**src/rtl/cp_wb_ldalign.sv**
```systemverilog
// Write-back stage with variable-latency load handling.
// ALU results are registered straight into the RF write port. Loads park the
// stage in a wait state, stalling EX, until the data memory responds. The
// response word is then aligned, extended and written back.
module cp_wb_ldalign #(
  parameter int unsigned DATA_WIDTH     = 32,
  parameter int unsigned RF_INDEX_WIDTH = 5,
  parameter bit          ZERO_REG_EN    = 1'b1,
  parameter int unsigned CNT_WIDTH      = 16,
  localparam int unsigned OFF_W         = $clog2(DATA_WIDTH / 8)
) (
  input  logic                      iClk,
  input  logic                      iReset_n,
  input  logic [DATA_WIDTH-1:0]     iEX_WB_Write_RF_Data,
  input  logic [RF_INDEX_WIDTH-1:0] iEX_WB_Write_RF_Address,
  input  logic                      iEX_WB_Write_RF_Enable,
  input  logic                      iEX_WB_Is_Load,
  input  logic [1:0]                iEX_WB_Load_Size,
  input  logic                      iEX_WB_Load_Signed,
  input  logic [OFF_W-1:0]          iEX_WB_Load_Offset,
  input  logic                      iDMEM_Rsp_Valid,
  input  logic [DATA_WIDTH-1:0]     iDMEM_Rsp_Data,
  output logic                      oWB_Stall,
  output logic                      oWB_RF_Writeback_Enable,
  output logic [RF_INDEX_WIDTH-1:0] oWB_RF_Write_Addr,
  output logic [DATA_WIDTH-1:0]     oWB_RF_Write_Data,
  output logic [CNT_WIDTH-1:0]      oWB_Retire_Count
);

  typedef enum logic [0:0] {StIdle, StLoadWait} state_e;

  state_e                    state_q;
  logic                      we_q;
  logic [RF_INDEX_WIDTH-1:0] addr_q;
  logic [DATA_WIDTH-1:0]     data_q;
  logic [CNT_WIDTH-1:0]      cnt_q;

  // Attributes of the outstanding load, captured when it leaves EX.
  logic [RF_INDEX_WIDTH-1:0] ld_addr_q;
  logic [1:0]                ld_size_q;
  logic                      ld_signed_q;
  logic [OFF_W-1:0]          ld_off_q;

  logic                      ex_to_zero;
  logic                      ld_to_zero;
  logic [OFF_W-1:0]          lane;
  logic [7:0]                byte_f;
  logic [15:0]               half_f;
  logic [DATA_WIDTH-1:0]     aligned;

  assign ex_to_zero = ZERO_REG_EN && (iEX_WB_Write_RF_Address == '0);
  assign ld_to_zero = ZERO_REG_EN && (ld_addr_q == '0);

  // Select the addressed byte/half lane of the response and extend it.
  always_comb begin
    lane = ld_off_q;
    if (ld_size_q == 2'b01) lane[0] = 1'b0;  // halves are always even-aligned
    byte_f  = iDMEM_Rsp_Data[{lane, 3'b000} +: 8];
    half_f  = iDMEM_Rsp_Data[{lane, 3'b000} +: 16];
    aligned = iDMEM_Rsp_Data;
    unique case (ld_size_q)
      2'b00: begin
        aligned      = {DATA_WIDTH{ld_signed_q & byte_f[7]}};
        aligned[7:0] = byte_f;
      end
      2'b01: begin
        aligned       = {DATA_WIDTH{ld_signed_q & half_f[15]}};
        aligned[15:0] = half_f;
      end
      default: aligned = iDMEM_Rsp_Data;
    endcase
  end

  // State machine, RF write port registers and saturating retire counter.
  always_ff @(posedge iClk or negedge iReset_n) begin
    if (!iReset_n) begin
      state_q     <= StIdle;
      we_q        <= 1'b0;
      addr_q      <= '0;
      data_q      <= '0;
      cnt_q       <= '0;
      ld_addr_q   <= '0;
      ld_size_q   <= 2'b00;
      ld_signed_q <= 1'b0;
      ld_off_q    <= '0;
    end else begin
      we_q <= 1'b0;
      // Counts the write strobe that is visible during the cycle just ending.
      if (we_q && (cnt_q != '1)) cnt_q <= cnt_q + CNT_WIDTH'(1);
      unique case (state_q)
        StIdle: begin
          if (iEX_WB_Write_RF_Enable) begin
            if (iEX_WB_Is_Load) begin
              ld_addr_q   <= iEX_WB_Write_RF_Address;
              ld_size_q   <= iEX_WB_Load_Size;
              ld_signed_q <= iEX_WB_Load_Signed;
              ld_off_q    <= iEX_WB_Load_Offset;
              state_q     <= StLoadWait;
            end else if (!ex_to_zero) begin
              we_q   <= 1'b1;
              addr_q <= iEX_WB_Write_RF_Address;
              data_q <= iEX_WB_Write_RF_Data;
            end
          end
        end
        StLoadWait: begin
          if (iDMEM_Rsp_Valid) begin
            state_q <= StIdle;
            // A load to r0 still consumes its response but writes nothing.
            if (!ld_to_zero) begin
              we_q   <= 1'b1;
              addr_q <= ld_addr_q;
              data_q <= aligned;
            end
          end
        end
        default: state_q <= StIdle;
      endcase
    end
  end

  assign oWB_Stall               = (state_q == StLoadWait);
  assign oWB_RF_Writeback_Enable = we_q;
  assign oWB_RF_Write_Addr       = addr_q;
  assign oWB_RF_Write_Data       = data_q;
  assign oWB_Retire_Count        = cnt_q;

endmodule

```
**config.mk**
```make
export PLATFORM = ihp-sg13g2
export DESIGN_NAME = cp_wb_ldalign
export DESIGN_NICKNAME = d
export VERILOG_FILES = /design/src/rtl/cp_wb_ldalign.sv
export SDC_FILE = /design/constraint.sdc
export NUM_CORES = 1
export LEC_CHECK = 0
export ABC_AREA = 1
export BUFFER_PORTS_ARGS = -buffer_cell sg13g2_buf_2
export CORE_ASPECT_RATIO = 1.5
export CORE_MARGIN = 24
export CORE_UTILIZATION = 56
export DETAILED_ROUTE_END_ITERATION = 16
export PLACE_DENSITY = 0.94
export SYNTH_ARGS = -nofsm -noshare
export SYNTH_HDL_FRONTEND = slang
export SYNTH_SLANG_ARGS = --single-unit
```
**constraint.sdc**
```tcl
create_clock -name iClk -period 2.6 [get_ports iClk]
set_input_delay 0.52 -clock iClk [delete_from_list [all_inputs] [get_ports iClk]]
set_output_delay 0.52 -clock iClk [all_outputs]
set_load 0.05 [all_outputs]
```
== Word level (Yosys, flattened, before mapping) ==
Index checks and enable logic that the tools add are counted.
Storage, ports and cells
  register bits after elaboration: 65
  bits in latches: 0
  bits in writable memories: 0
  bits in read-only memories: 0
  word-level logic and storage cells: 52
  memories kept: 0
Cells by class
  $add $sub $neg: 1
  multipliers: 0
  div/mod/pow operators: 0
  $lt $le $gt $ge: 0
  equality and inequality tests: 7
  shift operators: 2
  multiplexer cells: 24
  bitwise operators: 3
  reductions and logical operators: 6
Operators with widths (number)
  32-bit 2-to-1 mux: 5
  32-bit case mux with 2 select lines: 2
  32-bit by 6-bit indexed part select with 16-bit output: 1
  32-bit by 6-bit indexed part select with 8-bit output: 1
  5-bit 2-to-1 mux: 5
  16-bit by 1-bit adder with 16-bit output, second input constant: 1
  16-bit != test, second input constant: 1
  5-bit zero test: 2
  2-bit != test, second input constant: 5
  5-bit case mux with 2 select lines: 1
  1-bit 2-to-1 mux: 9
  5-bit AND reduction: 1
  1-bit case mux with 2 select lines: 2
  3-bit AND reduction: 1
  1-bit AND: 2
  2-bit by 1-bit == test with 1-bit output, second input constant: 1
  2-bit zero test: 1
  1-bit logical AND: 1
  1-bit inverter: 1

== Depth between registers and ports, before layout ==
Gate-level depths: netlist of run 1.
  word-level depth: 8
  mapped depth: 13

== Least setup slack after synthesis of run 1 ==
OpenSTA, ideal clock, no wires.
  kind: flip-flop to flip-flop
  from: register cnt_q[0], in the netlist oWB_Retire_Count[0]
  to: register cnt_q[4], in the netlist oWB_Retire_Count[4]
  arrival: 1.799 ns
  data required time: 2.482 ns
  slack: 0.682 ns
  cell stages (with the launch flop): 12
  buffers on the path: 1
  clock period less this slack: 1.918 ns
  cell sequence: dfrbpq_1 > nand2_2 > nor3_2 > nand4_1 > nor3_2 > nand3_1 > nor3_2 > nand3_1 > nand2_2 > buf_8 > nand2_2 > nand2_1
On the way
  longest elaborated chain between the ends: 2
  elaborated cells on any way between the ends: 3
  those cells by class: 1 x add/sub; 1 x eq/ne; 1 x reduce/logical
Ends and longest elaborated chain
  from (decl): line 36  | logic [CNT_WIDTH-1:0] cnt_q;
  from (signal assigned): line 89  | if (we_q && (cnt_q != '1)) cnt_q <= cnt_q + CNT_WIDTH'(1);
  branches (longest 2 deep; another with 16-bit by 1-bit adder with 16-bit output)
Several ways; the timed one is not identified.
A chain may end at the register's enable or synchronous reset.

== Final worst setup path of run 1 ==
Same ends and word-level chain as after synthesis.

==> impl_summary.log, run 1 <==
INFO  metric io_pins = between 100 and 150
INFO  metric detail_route.wl_per_cell = roughly 27 um
INFO  metric wl = between 15000 and 20000 um
INFO  metric die-width = ~140 um
INFO  metric worst_min_delay_path_startpoint = oWB_RF_Write_Data[0]$_DFFE_PN0P_
INFO  metric grt_use_metal4 = less than 1%
INFO  metric clkSlewWorstSetupHoldPaths = about 0.03 ns
INFO  metric place_worst_setup_slack = between 0.3 and 0.4 ns
INFO  metric layout-drive-gt1-share = 25.5%
INFO  metric relSlewSlack = between 80 and 90%
INFO  metric insertion_delay = 0.33 ns
INFO  metric ys_seq_elements = between 60 and 70
INFO  metric grt.metal2_usage = 25.9%
INFO  metric run_status = finished, violations left
INFO  metric total_nets_after_synthesis = approximately 540
INFO  metric syn-mean-instance-area = between 10 and 15 um2
INFO  metric clock_tree.htree_level_count = 4
INFO  metric yosys_warnings = 1
INFO  metric reg2reg_setup_slack = 0.23 ns
INFO  metric worst_clock_skew = around 0.0034 ns
INFO  metric areaGrowthSynthToFinish = 27.4%
INFO  metric cts.sinks = 65
INFO  metric ctsHoldBuffers = 0
INFO  metric initial_antenna_violation_count = 0
INFO  metric layout_worst_path_cycle_share = roughly 91%
INFO  metric cpLargestDelayFamily = simple AND/OR/NAND/NOR gates
INFO  metric clock-root-buffer = buf_4
INFO  metric firstDrtPassIters = 4
INFO  metric power.density_cell_area = 423 nW/um2
INFO  metric failed_checks = fanout limit
INFO  metric synth.yosys.seq_area_share = 48.4%
INFO  metric ff2ff_path_depth = 11
INFO  metric ant_nets = 0
INFO  metric whs_endpoint = oWB_RF_Write_Data[0]$_DFFE_PN0P_
INFO  metric rows = 34
INFO  metric hold_class = reg2reg
INFO  metric netlist_area = between 6000 and 7000 um2
INFO  metric cap_viol_max_count = 0
INFO  metric die_area = roughly 25000 um2
INFO  metric max_fanout_on_critical_path = 8
INFO  metric cts_buffers = 17
INFO  metric critical_path_class = reg2reg
INFO  metric cts_max_path_buffers = 2
INFO  metric globalRoute.busiestLayer = Metal2
INFO  metric grt_util_overall = 9.64%
INFO  metric grt_setup_unrepaired = no
INFO  metric fmax = about 420 MHz
INFO  metric first_global_vias = 3694
INFO  metric hold_viol_final = 0
INFO  metric avgViaCountPerCell = between 5 and 6
INFO  metric path_buf_inv = 1
INFO  metric leakagePower = between 0.2 and 0.25 uW
INFO  metric worstReg2RegEnd = oWB_Retire_Count[4]$_DFFE_PN0P_
INFO  metric post_cts.resized_instances = 0
INFO  metric timing.critical_path.from_type = register
INFO  metric via_count = 3804
INFO  metric cpPeakStageDelay = 0.29 ns
INFO  metric reg2reg_from = oWB_Retire_Count[0]$_DFFE_PN0P_
INFO  metric setup_violations = 0
INFO  metric vdd.ir_drop.worst = ~4.7 mV
INFO  metric nWellTaps = 0
INFO  metric final_critical_path_setup_slack = about 0.23 ns
INFO  metric use_metal3 = between 10% and 20%
INFO  metric syn-instance-count = roughly 460
INFO  metric initial_utilization = between 50% and 60%
INFO  metric drt_drc_violations_left = 0
INFO  metric diodes = 0
INFO  metric core_region_area = 11400 um2
INFO  metric synth_cell_types = 25
INFO  metric fin_nets = 712
INFO  metric period_minus_slack = 2.37 ns
INFO  metric hold_path_depth = 2
INFO  metric cpMaxStageDelayCell = nand3_1
INFO  metric fin_setup_tns = 0 ns
INFO  metric drt_first_iter_violations = between 200 and 300
INFO  metric tritoncts = built
INFO  metric global_route.overflow_total = 0
INFO  metric pin_count_of_the_biggest_net_entering_global_routing = 17
INFO  metric max_slew.worst_pin.slew = between 0.4 and 0.5 ns
INFO  metric drv_fanout = 1
INFO  metric floorplan.die.height = approximately 180 um
INFO  metric crit_path_cell_trace = nand2_2, nor3_2, nand4_1, nor3_2, nand3_1, nor3_2, nand3_1, nand2_2, buf_1, nand2_2, nand2_1
INFO  metric place_congestion = 0.565
INFO  metric yosys_most_used_dff = dfrbpq_1
INFO  metric dpl_hpwl = 14400 um
INFO  metric critPathArrivalTime = roughly 2.6 ns
INFO  metric worstSetupEndpointType = register
INFO  metric port-buffer-count = ~130
INFO  metric instance_area_after_placement = 7900 um2
INFO  metric post_cts.repair.setup_buffers = 0
INFO  metric count_of_filler_cells_inserted_in_the_layout = between 500 and 600
INFO  metric first_pass_grt_wire_length = roughly 26000 um
INFO  metric postLayoutCellArea = around 8400 um2
INFO  metric cp_data_required_time = ~2.8 ns
INFO  metric final-max-slew-violation-count = 0
==> sequential cells by signal (all words and copies together) (netlist names) <==
register,cells
ld_signed_q,1
ld_addr_q,5
oWB_RF_Writeback_Enable,1
oWB_Stall,1
oWB_RF_Write_Addr,5
ld_size_q,2
ld_off_q,2
oWB_Retire_Count,16
oWB_RF_Write_Data,32
==> layout by cell type, fill, tap and decap left out, drive strengths merged, types with 9 or more instances in the layout <==
cell type | synthesis | final
buf | 24 | 193
inv | 71 | 86
o21ai | 82 | 82
dfrbpq | 65 | 65
nand2 | 55 | 55
nand3 | 44 | 44
a21oi | 32 | 32
nor2 | 25 | 25
nand2b | 20 | 20
a22oi | 9 | 9
==> power breakdown <==
group          switching, uW  internal [uW]
sequential               102           1650
clock                    296            481
combinational            707            305
==> logic make-up (layout without fill, tap and decap cells) <==
kind of cell | count (synthesis) | in the layout | share of synthesized area, %
AND/OR/NAND/NOR | 161 | 161 | 21.2
AO/OA/AOI/OAI | 127 | 127 | 18.0
buffers and inverters | 95 | 279 | 8.80
flip-flops | 65 | 65 | 48.4
XOR/XNOR | 7 | 7 | 1.55
multiplexers | 7 | 7 | 1.93
==> routing by layer <==
layer	share of wire [%]	wire length (um)
Metal2	55	9560
Metal3	40	6980
Metal4	5.5	960
Metal5	0	0
==> worst max path at each step <==
| stage | startpoint | endpoint | slack (ns) | cells after the start |
|---|---|---|---|---|
| final | oWB_Retire_Count[0]$_DFFE_PN0P_ | oWB_Retire_Count[4]$_DFFE_PN0P_ | 0.23 | 11 |
| after global routing | oWB_Retire_Count[0]$_DFFE_PN0P_ | oWB_Retire_Count[4]$_DFFE_PN0P_ | 0.06 | 11 |
| after CTS | oWB_Retire_Count[0]$_DFFE_PN0P_ | oWB_Retire_Count[4]$_DFFE_PN0P_ | 0.24 | 11 |
| after detailed placement | oWB_Retire_Count[0]$_DFFE_PN0P_ | oWB_Retire_Count[5]$_DFFE_PN0P_ | 0.31 | 11 |
| after global placement | oWB_Retire_Count[0]$_DFFE_PN0P_ | oWB_Retire_Count[8]$_DFFE_PN0P_ | 0.48 | 11 |
| after floorplan | oWB_Retire_Count[0]$_DFFE_PN0P_ | oWB_Retire_Count[4]$_DFFE_PN0P_ | 0.68 | 11 |
==> worst register-to-register path, delay by kind of cell, from the launching register on <==
family,cells,stage delay [ns]
simple gates,10,1.75
flops,1,0.24
buf+inv,1,0.26
==> cells in the mapped netlist, types with 2 or more instances <==
master	count	area [um2]
a21o_1	2	25.4
a21oi_1	32	290
a221oi_1	2	29.0
a22oi_1	9	97.6
and3_1	2	25.4
buf_1	22	160
dfrbpq_1	65	3180
inv_1	71	386
mux2_1	7	127
nand2_1	43	312
nand2_2	12	131
nand2b_1	20	181
nand3_1	44	399
nor2_1	25	181
nor2b_1	7	63.5
nor3_2	3	49.0
nor4_1	2	21.8
o21ai_1	82	744
xnor2_1	4	58.1
xor2_1	3	43.5
==> final cells by class <==
class	count	area (um2)	area share [%]
repair buffers	176	1520	18.1
multi-input cells	302	2810	33.6
clock buffers	17	392	4.68
flip-flops and latches	65	3180	38.0
inverters	71	386	4.61
clock inverters	15	81.6	0.975
==> per-stage QoR <==
step / power, uW / utilization, % / hold WS [ns] / std cells
floorplan: 2420 / - / 0.278 / 462
global placement: 2740 / 69.6 / 0.277 / 614
finish: 3540 / 73.8 / 0.302 / 646
CTS: 3560 / 73.8 / 0.298 / 646
detailed placement: 2780 / 69.6 / 0.286 / 614
global route: 3700 / 73.8 / 0.302 / 646
Power figures use the tool's default switching activity.
==> inputs of run 2 (changes only) <==
--- a/config.mk
+++ b/config.mk
@@ -9,9 +9,10 @@
 export BUFFER_PORTS_ARGS = -buffer_cell sg13g2_buf_2
 export CORE_ASPECT_RATIO = 1.5
 export CORE_MARGIN = 24
-export CORE_UTILIZATION = 56
+export CORE_UTILIZATION = 57
+export CTS_BUF_LIST = sg13g2_buf_8
 export DETAILED_ROUTE_END_ITERATION = 16
-export PLACE_DENSITY = 0.94
+export PLACE_DENSITY = 0.95
 export SYNTH_ARGS = -nofsm -noshare
 export SYNTH_HDL_FRONTEND = slang
 export SYNTH_SLANG_ARGS = --single-unit
==> impl_summary.log, run 2 (same netlist as run 1, synthesis figures left out) <==
INFO  metric die_area = 24400 um2 (was 24700 um2)
INFO  metric cts_max_path_buffers = 2 (unchanged)
INFO  metric port-buffer-count = 133 (unchanged)
INFO  metric first_pass_grt_wire_length = 25600 um (was 26000 um)
INFO  metric postLayoutCellArea = 8420 um2 (was 8380 um2)
INFO  metric layout-drive-gt1-share = 25.7% (was 25.5%)
INFO  metric crit_path_cell_trace = nand2_2, nor3_2, nand4_1, nor3_2, nand3_1, nor3_2, nand3_1, buf_4, nand2_2, buf_1, nand2_2, nand2_1 (was nand2_2, nor3_2, nand4_1, nor3_2, nand3_1, nor3_2, nand3_1, nand2_2, buf_1, nand2_2, nand2_1)
INFO  metric layout_commonest_cell = buf_2 (unchanged)
INFO  metric tritoncts = built (unchanged)
INFO  metric vdd.ir_drop.worst = 7.69 mV (was 4.70 mV)
INFO  metric layout_worst_path_cycle_share = 84.6% (was 91.3%)
INFO  metric dpl_hpwl = 14200 um (was 14400 um)
INFO  metric die-width = 136 um (about the same)
INFO  metric firstDrtPassIters = 5 (was 4)
INFO  metric ant_nets = 0 (unchanged)
INFO  metric worstSetupEndpointType = register (unchanged)
INFO  metric dpl.cell_count = 614 (unchanged)
INFO  metric max_fanout_on_critical_path = 8 (unchanged)
INFO  metric failed_checks = fanout limit (unchanged)
INFO  metric instance_area_after_placement = 7900 um2 (about the same)
INFO  metric diodes = 0 (unchanged)
INFO  metric cpMaxStageDelayCell = nand4_1 (was nand3_1)
INFO  metric hold_class = reg2reg (unchanged)
INFO  metric clkSlewWorstSetupHoldPaths = 0.03 ns (about the same)
INFO  metric setup_violations = 0 (unchanged)
INFO  metric run_status = finished, violations left (unchanged)
INFO  metric critical_path_class = reg2reg (unchanged)
INFO  metric ctsHoldBuffers = 0 (unchanged)
INFO  metric max_slew.worst_pin.slew = 0.254 ns (was 0.419 ns)
INFO  metric leakagePower = 0.234 uW (was 0.241 uW)
INFO  metric timing.hold.ws = 0.297 ns (was 0.302 ns)
INFO  metric post_cts.repair.setup_buffers = 0 (unchanged)
INFO  metric drv_fanout = 1 (unchanged)
INFO  metric floorplan.die.height = 180 um (was 181 um)
INFO  metric worst_clock_skew = 0.00592 ns (was 0.00337 ns)
INFO  metric reg2reg_setup_slack = 0.40 ns (was 0.23 ns)
INFO  metric insertion_delay = 0.23 ns (was 0.33 ns)
INFO  metric nWellTaps = 0 (unchanged)
INFO  metric grt_util_overall = 9.78% (was 9.64%)
INFO  metric fmax = 455 MHz (was 421 MHz)
INFO  metric post_cts.resized_instances = 0 (unchanged)
INFO  metric io_pins = 134 (unchanged)
INFO  metric initial_utilization = 58.6% (was 57.9%)
INFO  metric areaGrowthSynthToFinish = 28.0% (was 27.4%)
INFO  metric hold_viol_final = 0 (unchanged)
INFO  metric global_route.overflow_total = 0 (unchanged)
INFO  metric period_minus_slack = 2.20 ns (was 2.37 ns)
INFO  metric wl = 17200 um (was 17500 um)
INFO  metric detail_route.wl_per_cell = 26.4 um (was 27.1 um)
INFO  metric place_congestion = 0.565 (about the same)
INFO  metric finish.utilization = 75.0% (was 73.8%)
INFO  metric fin_nets = 715 (was 712)
INFO  metric count_of_filler_cells_inserted_in_the_layout = 495 (was 542)
INFO  metric post_layout_nonfiller_instances = 649 (was 646)
INFO  metric drt_drc_violations_left = 0 (unchanged)
INFO  metric final-max-slew-violation-count = 0 (unchanged)
INFO  metric clock_tree.htree_level_count = 4 (unchanged)
INFO  metric layout_common_cells = buf_2, inv_1, o21ai_1 (unchanged)
INFO  metric drt_first_iter_violations = 356 (was 266)
INFO  metric rows = 34 (unchanged)
INFO  metric cpPeakStageDelay = 0.27 ns (was 0.29 ns)
INFO  metric clock-root-buffer = buf_8 (was buf_4)
INFO  metric critPathArrivalTime = 2.31 ns (was 2.58 ns)
INFO  metric via_count = 3833 (was 3804)
INFO  metric cts_buffers = 17 (unchanged)
INFO  metric grt_setup_unrepaired = no (unchanged)
INFO  metric timing.critical_path.from_type = register (unchanged)
INFO  metric cts.sinks = 65 (unchanged)
INFO  metric cp_data_required_time = 2.71 ns (was 2.81 ns)
INFO  metric cap_viol_max_count = 0 (unchanged)
INFO  metric first_global_vias = 3630 (was 3694)
INFO  metric core_region_area = 11200 um2 (was 11400 um2)
INFO  metric max_ffs_per_register = 32 (unchanged)
INFO  metric power.density_cell_area = 423 nW/um2 (about the same)
INFO  metric relSlewSlack = 89.9% (was 83.3%)
INFO  metric initial_antenna_violation_count = 0 (unchanged)
INFO  metric avgViaCountPerCell = 5.91 (was 5.89)
INFO  metric pin_count_of_the_biggest_net_entering_global_routing = 17 (unchanged)
INFO  metric fin_setup_tns = 0 ns (unchanged)
==> run 2: cell count changes in the layout (fill, tap and decap cells not counted), sizes merged <==
cell / delta
buf: +3
==> run 2: where the power goes <==
part / internal [uW] / switching, uW
clock: 492 / 293
sequential: 1650 / 102
combinational: 306 / 710
total: 2450 / 1100
==> run 2: layer usage <==
metal / vias to the layer above / routed length [um] / GRT usage (%)
Metal5: - / 0 / 0
Metal4: 0 / 1050 / 0.574
Metal3: 177 / 6780 / 13.4
Metal2: 1714 / 9340 / 26.7
Metal1: 1942 / - / -
==> run 2: final cells by class <==
type / instances / area, um2 / area share (%)
clock inverter: 15 / 81.6 / 0.970
timing repair buffer: 179 / 1550 / 18.4
multi-input combinational: 302 / 2810 / 33.4
clock buffer: 17 / 401 / 4.76
inverter: 71 / 386 / 4.59
sequential: 65 / 3180 / 37.8
==> run 2: per-stage QoR <==
step                      total power, uW  setup slack [ns]
after floorplan                      2420             0.682
after global placement               2740             0.454
after detailed placement             2770             0.262
after CTS                            3570             0.260
after global routing                 3710             0.156
final                                3560             0.400
==> run 2: worst max-delay path, delay by kind of cell (launching register included) <==
kind	cells	cell delay [ns]
buffers and inverters	2	0.36
flip-flops	1	0.23
AND/OR/NAND/NOR	10	1.50
==> run 2: worst paths after layout <==
path	end	start	depth (start not counted)
min in group asynchronous	oWB_RF_Write_Addr[2]$_DFFE_PN0P_	iReset_n	1
max in group asynchronous	oWB_RF_Write_Data[9]$_DFFE_PN0P_	iReset_n	3
max	oWB_Retire_Count[11]$_DFFE_PN0P_	oWB_Retire_Count[0]$_DFFE_PN0P_	12
max reg2reg	oWB_Retire_Count[11]$_DFFE_PN0P_	oWB_Retire_Count[0]$_DFFE_PN0P_	12
min	oWB_RF_Write_Data[29]$_DFFE_PN0P_	oWB_RF_Write_Data[29]$_DFFE_PN0P_	2
min reg2reg	oWB_RF_Write_Data[29]$_DFFE_PN0P_	oWB_RF_Write_Data[29]$_DFFE_PN0P_	2
==> inputs of run 3 (changes only) <==
--- a/config.mk
+++ b/config.mk
@@ -5,14 +5,14 @@
 export SDC_FILE = /design/constraint.sdc
 export NUM_CORES = 1
 export LEC_CHECK = 0
-export ABC_AREA = 1
+export ABC_AREA = 0
 export BUFFER_PORTS_ARGS = -buffer_cell sg13g2_buf_2
 export CORE_ASPECT_RATIO = 1.5
 export CORE_MARGIN = 24
-export CORE_UTILIZATION = 57
+export CORE_UTILIZATION = 52
 export CTS_BUF_LIST = sg13g2_buf_8
 export DETAILED_ROUTE_END_ITERATION = 16
-export PLACE_DENSITY = 0.95
+export PLACE_DENSITY = 0.89
 export SYNTH_ARGS = -nofsm -noshare
 export SYNTH_HDL_FRONTEND = slang
 export SYNTH_SLANG_ARGS = --single-unit
==> constraint.sdc (replaced) <==
create_clock -name iClk -period 2.2 [get_ports iClk]
set_input_delay 0.44 -clock iClk [delete_from_list [all_inputs] [get_ports iClk]]
set_output_delay 0.44 -clock iClk [all_outputs]
set_load 0.05 [all_outputs]
==> impl_summary.log, run 3 <==
INFO  metric run_status = finished, violations left (unchanged)
INFO  metric failed_checks = fanout limit (unchanged)
INFO  metric netlist_area = 6290 um2 (was 6580 um2)
INFO  metric dpl_hpwl = 13800 um (was 14200 um)
INFO  metric drt_first_iter_violations = 274 (was 356)
INFO  metric net-switching-power = 1330 uW (was 1100 uW)
INFO  metric netSwitchingFraction = 30.9% (was 31.1%)
INFO  metric max_slew.worst_pin.slew = 0.380 ns (was 0.254 ns)
INFO  metric layout_common_cells = buf_2, dfrbpq_1, buf_1 (was buf_2, inv_1, o21ai_1)
INFO  metric initial_antenna_violation_count = 0 (unchanged)
INFO  metric power.density_cell_area = 539 nW/um2 (was 423 nW/um2)
INFO  metric ys_top_cells_by_area = dfrbpq_1, mux2_1, a221oi_1 (was dfrbpq_1, o21ai_1, nand3_1)
INFO  metric detail_route.wl_per_cell = 30.3 um (was 26.4 um)
INFO  metric p_int = 2980 uW (was 2450 uW)
INFO  metric floorplan.die.height = 183 um (was 180 um)
INFO  metric insertion_delay = 0.23 ns (about the same)
INFO  metric max_fanout_on_critical_path = 8 (unchanged)
INFO  metric synthMostInstantiatedCell = dfrbpq_1 (was o21ai_1)
INFO  metric rows = 34 (unchanged)
INFO  metric leakagePower = 0.279 uW (was 0.234 uW)
INFO  metric worst_min_delay_path_startpoint = oWB_RF_Write_Addr[0]$_DFFE_PN0P_ (was oWB_RF_Write_Data[29]$_DFFE_PN0P_)
INFO  metric cts_buffers = 17 (unchanged)
INFO  metric first_pass_grt_wire_length = 24700 um (was 25600 um)
INFO  metric synth_cell_types = 30 (was 25)
INFO  metric core_region_area = 11500 um2 (was 11200 um2)
INFO  metric seqPwrFrac = 49.6% (was 49.4%)
INFO  metric areaGrowthSynthToFinish = 27.3% (was 28.0%)
INFO  metric instance_area_after_placement = 7530 um2 (was 7900 um2)
INFO  metric post_cts.repair.setup_buffers = 0 (unchanged)
INFO  metric cts.sinks = 65 (unchanged)
INFO  metric whs_endpoint = oWB_RF_Write_Addr[0]$_DFFE_PN0P_ (was oWB_RF_Write_Data[29]$_DFFE_PN0P_)
INFO  metric initial_utilization = 54.5% (was 58.6%)
INFO  metric globalRoute.busiestLayer = Metal2 (unchanged)
INFO  metric pin_count_of_the_biggest_net_entering_global_routing = 17 (unchanged)
INFO  metric timing.critical_path.from_type = register (unchanged)
INFO  metric port-buffer-count = 133 (unchanged)
INFO  metric avgViaCountPerCell = 6.33 (was 5.91)
INFO  metric post_layout_nonfiller_instances = 546 (was 649)
INFO  metric post_cts.resized_instances = 0 (unchanged)
INFO  metric die-width = 138 um (was 136 um)
INFO  metric clock_tree.htree_level_count = 4 (unchanged)
INFO  metric tritoncts = built (unchanged)
INFO  metric fin_nets = 612 (was 715)
INFO  metric clock-root-buffer = buf_8 (unchanged)
INFO  metric critical_path_class = reg2reg (unchanged)
INFO  metric diodes = 0 (unchanged)
INFO  metric synth.yosys.seq_area_share = 50.6% (was 48.4%)
INFO  metric ys_seq_elements = 65 (unchanged)
INFO  metric hold_class = reg2reg (unchanged)
INFO  metric fmax = 716 MHz (was 455 MHz)
INFO  metric place_congestion = 0.590 (was 0.565)
INFO  metric vdd.ir_drop.worst = 5.90 mV (was 7.69 mV)
INFO  metric cap_viol_max_count = 0 (unchanged)
INFO  metric clkSlewWorstSetupHoldPaths = 0.03 ns (about the same)
INFO  metric postLayoutCellArea = 8010 um2 (was 8420 um2)
INFO  metric ctsHoldBuffers = 0 (unchanged)
INFO  metric hold_viol_final = 0 (unchanged)
INFO  metric final_critical_path_setup_slack = 0.804 ns (was 0.400 ns)
INFO  metric grt.metal2_usage = 23.3% (was 26.7%)
INFO  metric syn-mean-instance-area = 17.2 um2 (was 14.2 um2)
INFO  metric grt_setup_unrepaired = no (unchanged)
INFO  metric cts_max_path_buffers = 2 (unchanged)
INFO  metric relSlewSlack = 84.9% (was 89.9%)
INFO  metric die_area = 25200 um2 (was 24400 um2)
INFO  metric place_worst_setup_slack = 0.675 ns (was 0.262 ns)
INFO  metric hold_path_depth = 2 (unchanged)
INFO  metric ff2ff_path_depth = 7 (was 12)
INFO  metric firstDrtPassIters = 4 (was 5)
INFO  metric grt_use_metal4 = 0.128% (was 0.574%)
INFO  metric layout_commonest_cell = buf_2 (unchanged)
INFO  metric synth_top_cell_area_share = 50.6% (was 48.4%)
INFO  metric ys_top_cells_by_count = dfrbpq_1, a21oi_1, nand2_1, nor2_1, a221oi_1 (was o21ai_1, inv_1, dfrbpq_1)
INFO  metric total_nets_after_synthesis = 445 (was 541)
INFO  metric worst_clock_skew = 0.0102 ns (was 0.00592 ns)
INFO  metric layout-drive-gt1-share = 28.9% (was 25.7%)
INFO  metric nWellTaps = 0 (unchanged)
INFO  metric global_route.overflow_total = 0 (unchanged)
INFO  metric count_of_filler_cells_inserted_in_the_layout = 535 (was 495)
INFO  metric period_minus_slack = 1.40 ns (was 2.20 ns)
INFO  metric yosys_most_used_dff = dfrbpq_1 (unchanged)
INFO  metric combPwrFrac = 28.9% (was 28.5%)
INFO  metric dpl.cell_count = 514 (was 614)
INFO  metric critPathArrivalTime = 1.49 ns (was 2.31 ns)
INFO  metric layout_worst_path_cycle_share = 63.5% (was 84.6%)
INFO  metric register_area = 3180 um2 (unchanged)
INFO  metric ant_nets = 0 (unchanged)
INFO  metric setup_violations = 0 (unchanged)
INFO  metric multi_input_comb_area = 2730 um2 (was 2810 um2)
INFO  metric max_ffs_per_register = 32 (unchanged)
INFO  metric final-max-slew-violation-count = 0 (unchanged)
INFO  metric via_count = 3458 (was 3833)
INFO  metric io_pins = 134 (unchanged)
INFO  metric fin_setup_tns = 0 ns (unchanged)
INFO  metric timing.hold.ws = 0.289 ns (was 0.297 ns)
INFO  metric yosys_warnings = 1 (unchanged)
INFO  metric drt_drc_violations_left = 0 (unchanged)
INFO  metric syn-instance-count = 366 (was 462)
INFO  metric reg2reg_setup_slack = 0.80 ns (was 0.40 ns)
INFO  metric reg2reg_from = ld_off_q[1]$_DFFE_PN0P_ (was oWB_Retire_Count[0]$_DFFE_PN0P_)
INFO  metric wl = 16500 um (was 17200 um)
INFO  metric worstReg2RegEnd = oWB_RF_Write_Data[5]$_DFFE_PN0P_ (was oWB_Retire_Count[11]$_DFFE_PN0P_)
INFO  metric post-synth-top-area-cell = dfrbpq_1 (unchanged)
INFO  metric cp_data_required_time = 2.29 ns (was 2.71 ns)
INFO  metric use_metal3 = 13.8% (was 13.4%)
INFO  metric drv_fanout = 1 (unchanged)
INFO  metric grt_util_overall = 9.03% (was 9.78%)
INFO  metric worstSetupEndpointType = register (unchanged)
INFO  metric first_global_vias = 3414 (was 3630)
INFO  metric clock_power_share = 21.5% (was 22.1%)
-- run 3: cell types whose count changed after synthesis, moves of 15 or more --
cell / change
inv_1: -52
o21ai_1: -62
nand2_1: -15
nand3_1: -35
mux2_1: +15
a221oi_1: +22
nand2b_1: -17
-- run 3: cell type report --
cell class / count / share of cell area [%]
sequential: 65 / 39.8
multi-input combinational: 256 / 34.1
timing repair buffer: 172 / 18.6
clock buffer: 17 / 5.01
inverter: 21 / 1.47
clock inverter: 15 / 1.02
-- run 3: worst max-delay path, stage by stage (launching register included) --
cell	delay, ns
dfrbpq_1	0.18
buf_1	0.18
buf_1	0.19
inv_1	0.05
a21oi_1	0.30
nor2b_1	0.11
nor3_1	0.14
o21ai_1	0.11
-- run 3: per-stage QoR --
stage / power, uW / util, %
2_1_floorplan: 2970 / -
3_3_place_gp: 3360 / 65.2
3_5_place_dp: 3400 / 65.2
4_1_cts: 4330 / 69.4
5_1_grt: 4490 / 69.4
6_report: 4320 / 69.4
-- run 3: cell families (layout without fill, tap and decap cells) --
family / Yosys count / in the layout / share of synthesized area [%]
AOI/OAI and AO/OA: 111 / 111 / 19.4
xor gates and xnor gates: 7 / 7 / 1.62
buffers and inverters: 45 / 225 / 5.91
DFF: 65 / 65 / 50.6
muxes: 22 / 22 / 6.35
and+or+nand+nor: 116 / 116 / 16.1
-- run 3: power by group through the flow --
stage,Combinational (uW),Clock [uW],Sequential (uW)
after floorplan,416,0,2550
after global placement,1220,0,2140
after detailed placement,1240,0,2150
after CTS,1250,944,2140
after global routing,1320,999,2170
final,1250,930,2140
-- run 3: worst max path at each step --
stage                                          startpoint                               end  slack, ns  cells after the start
final                             ld_off_q[1]$_DFFE_PN0P_  oWB_RF_Write_Data[5]$_DFFE_PN0P_       0.80                      7
after global routing              ld_off_q[1]$_DFFE_PN0P_  oWB_RF_Write_Data[1]$_DFFE_PN0P_       0.71                      7
after CTS                         ld_off_q[1]$_DFFE_PN0P_  oWB_RF_Write_Data[5]$_DFFE_PN0P_       0.86                      7
after detailed placement       iEX_WB_Write_RF_Address[2]  oWB_RF_Write_Data[0]$_DFFE_PN0P_       0.68                      8
after global placement         iEX_WB_Write_RF_Address[2]  oWB_RF_Write_Data[6]$_DFFE_PN0P_       0.72                      8
after floorplan           oWB_Retire_Count[0]$_DFFE_PN0P_   oWB_Retire_Count[9]$_DFFE_PN0P_       0.94                      6
-- run 3: metal layers --
layer   wire length, um  vias up
Metal1                -     1711
Metal2             8270     1583
Metal3             7520      164
Metal4              751        0
Metal5                0        -
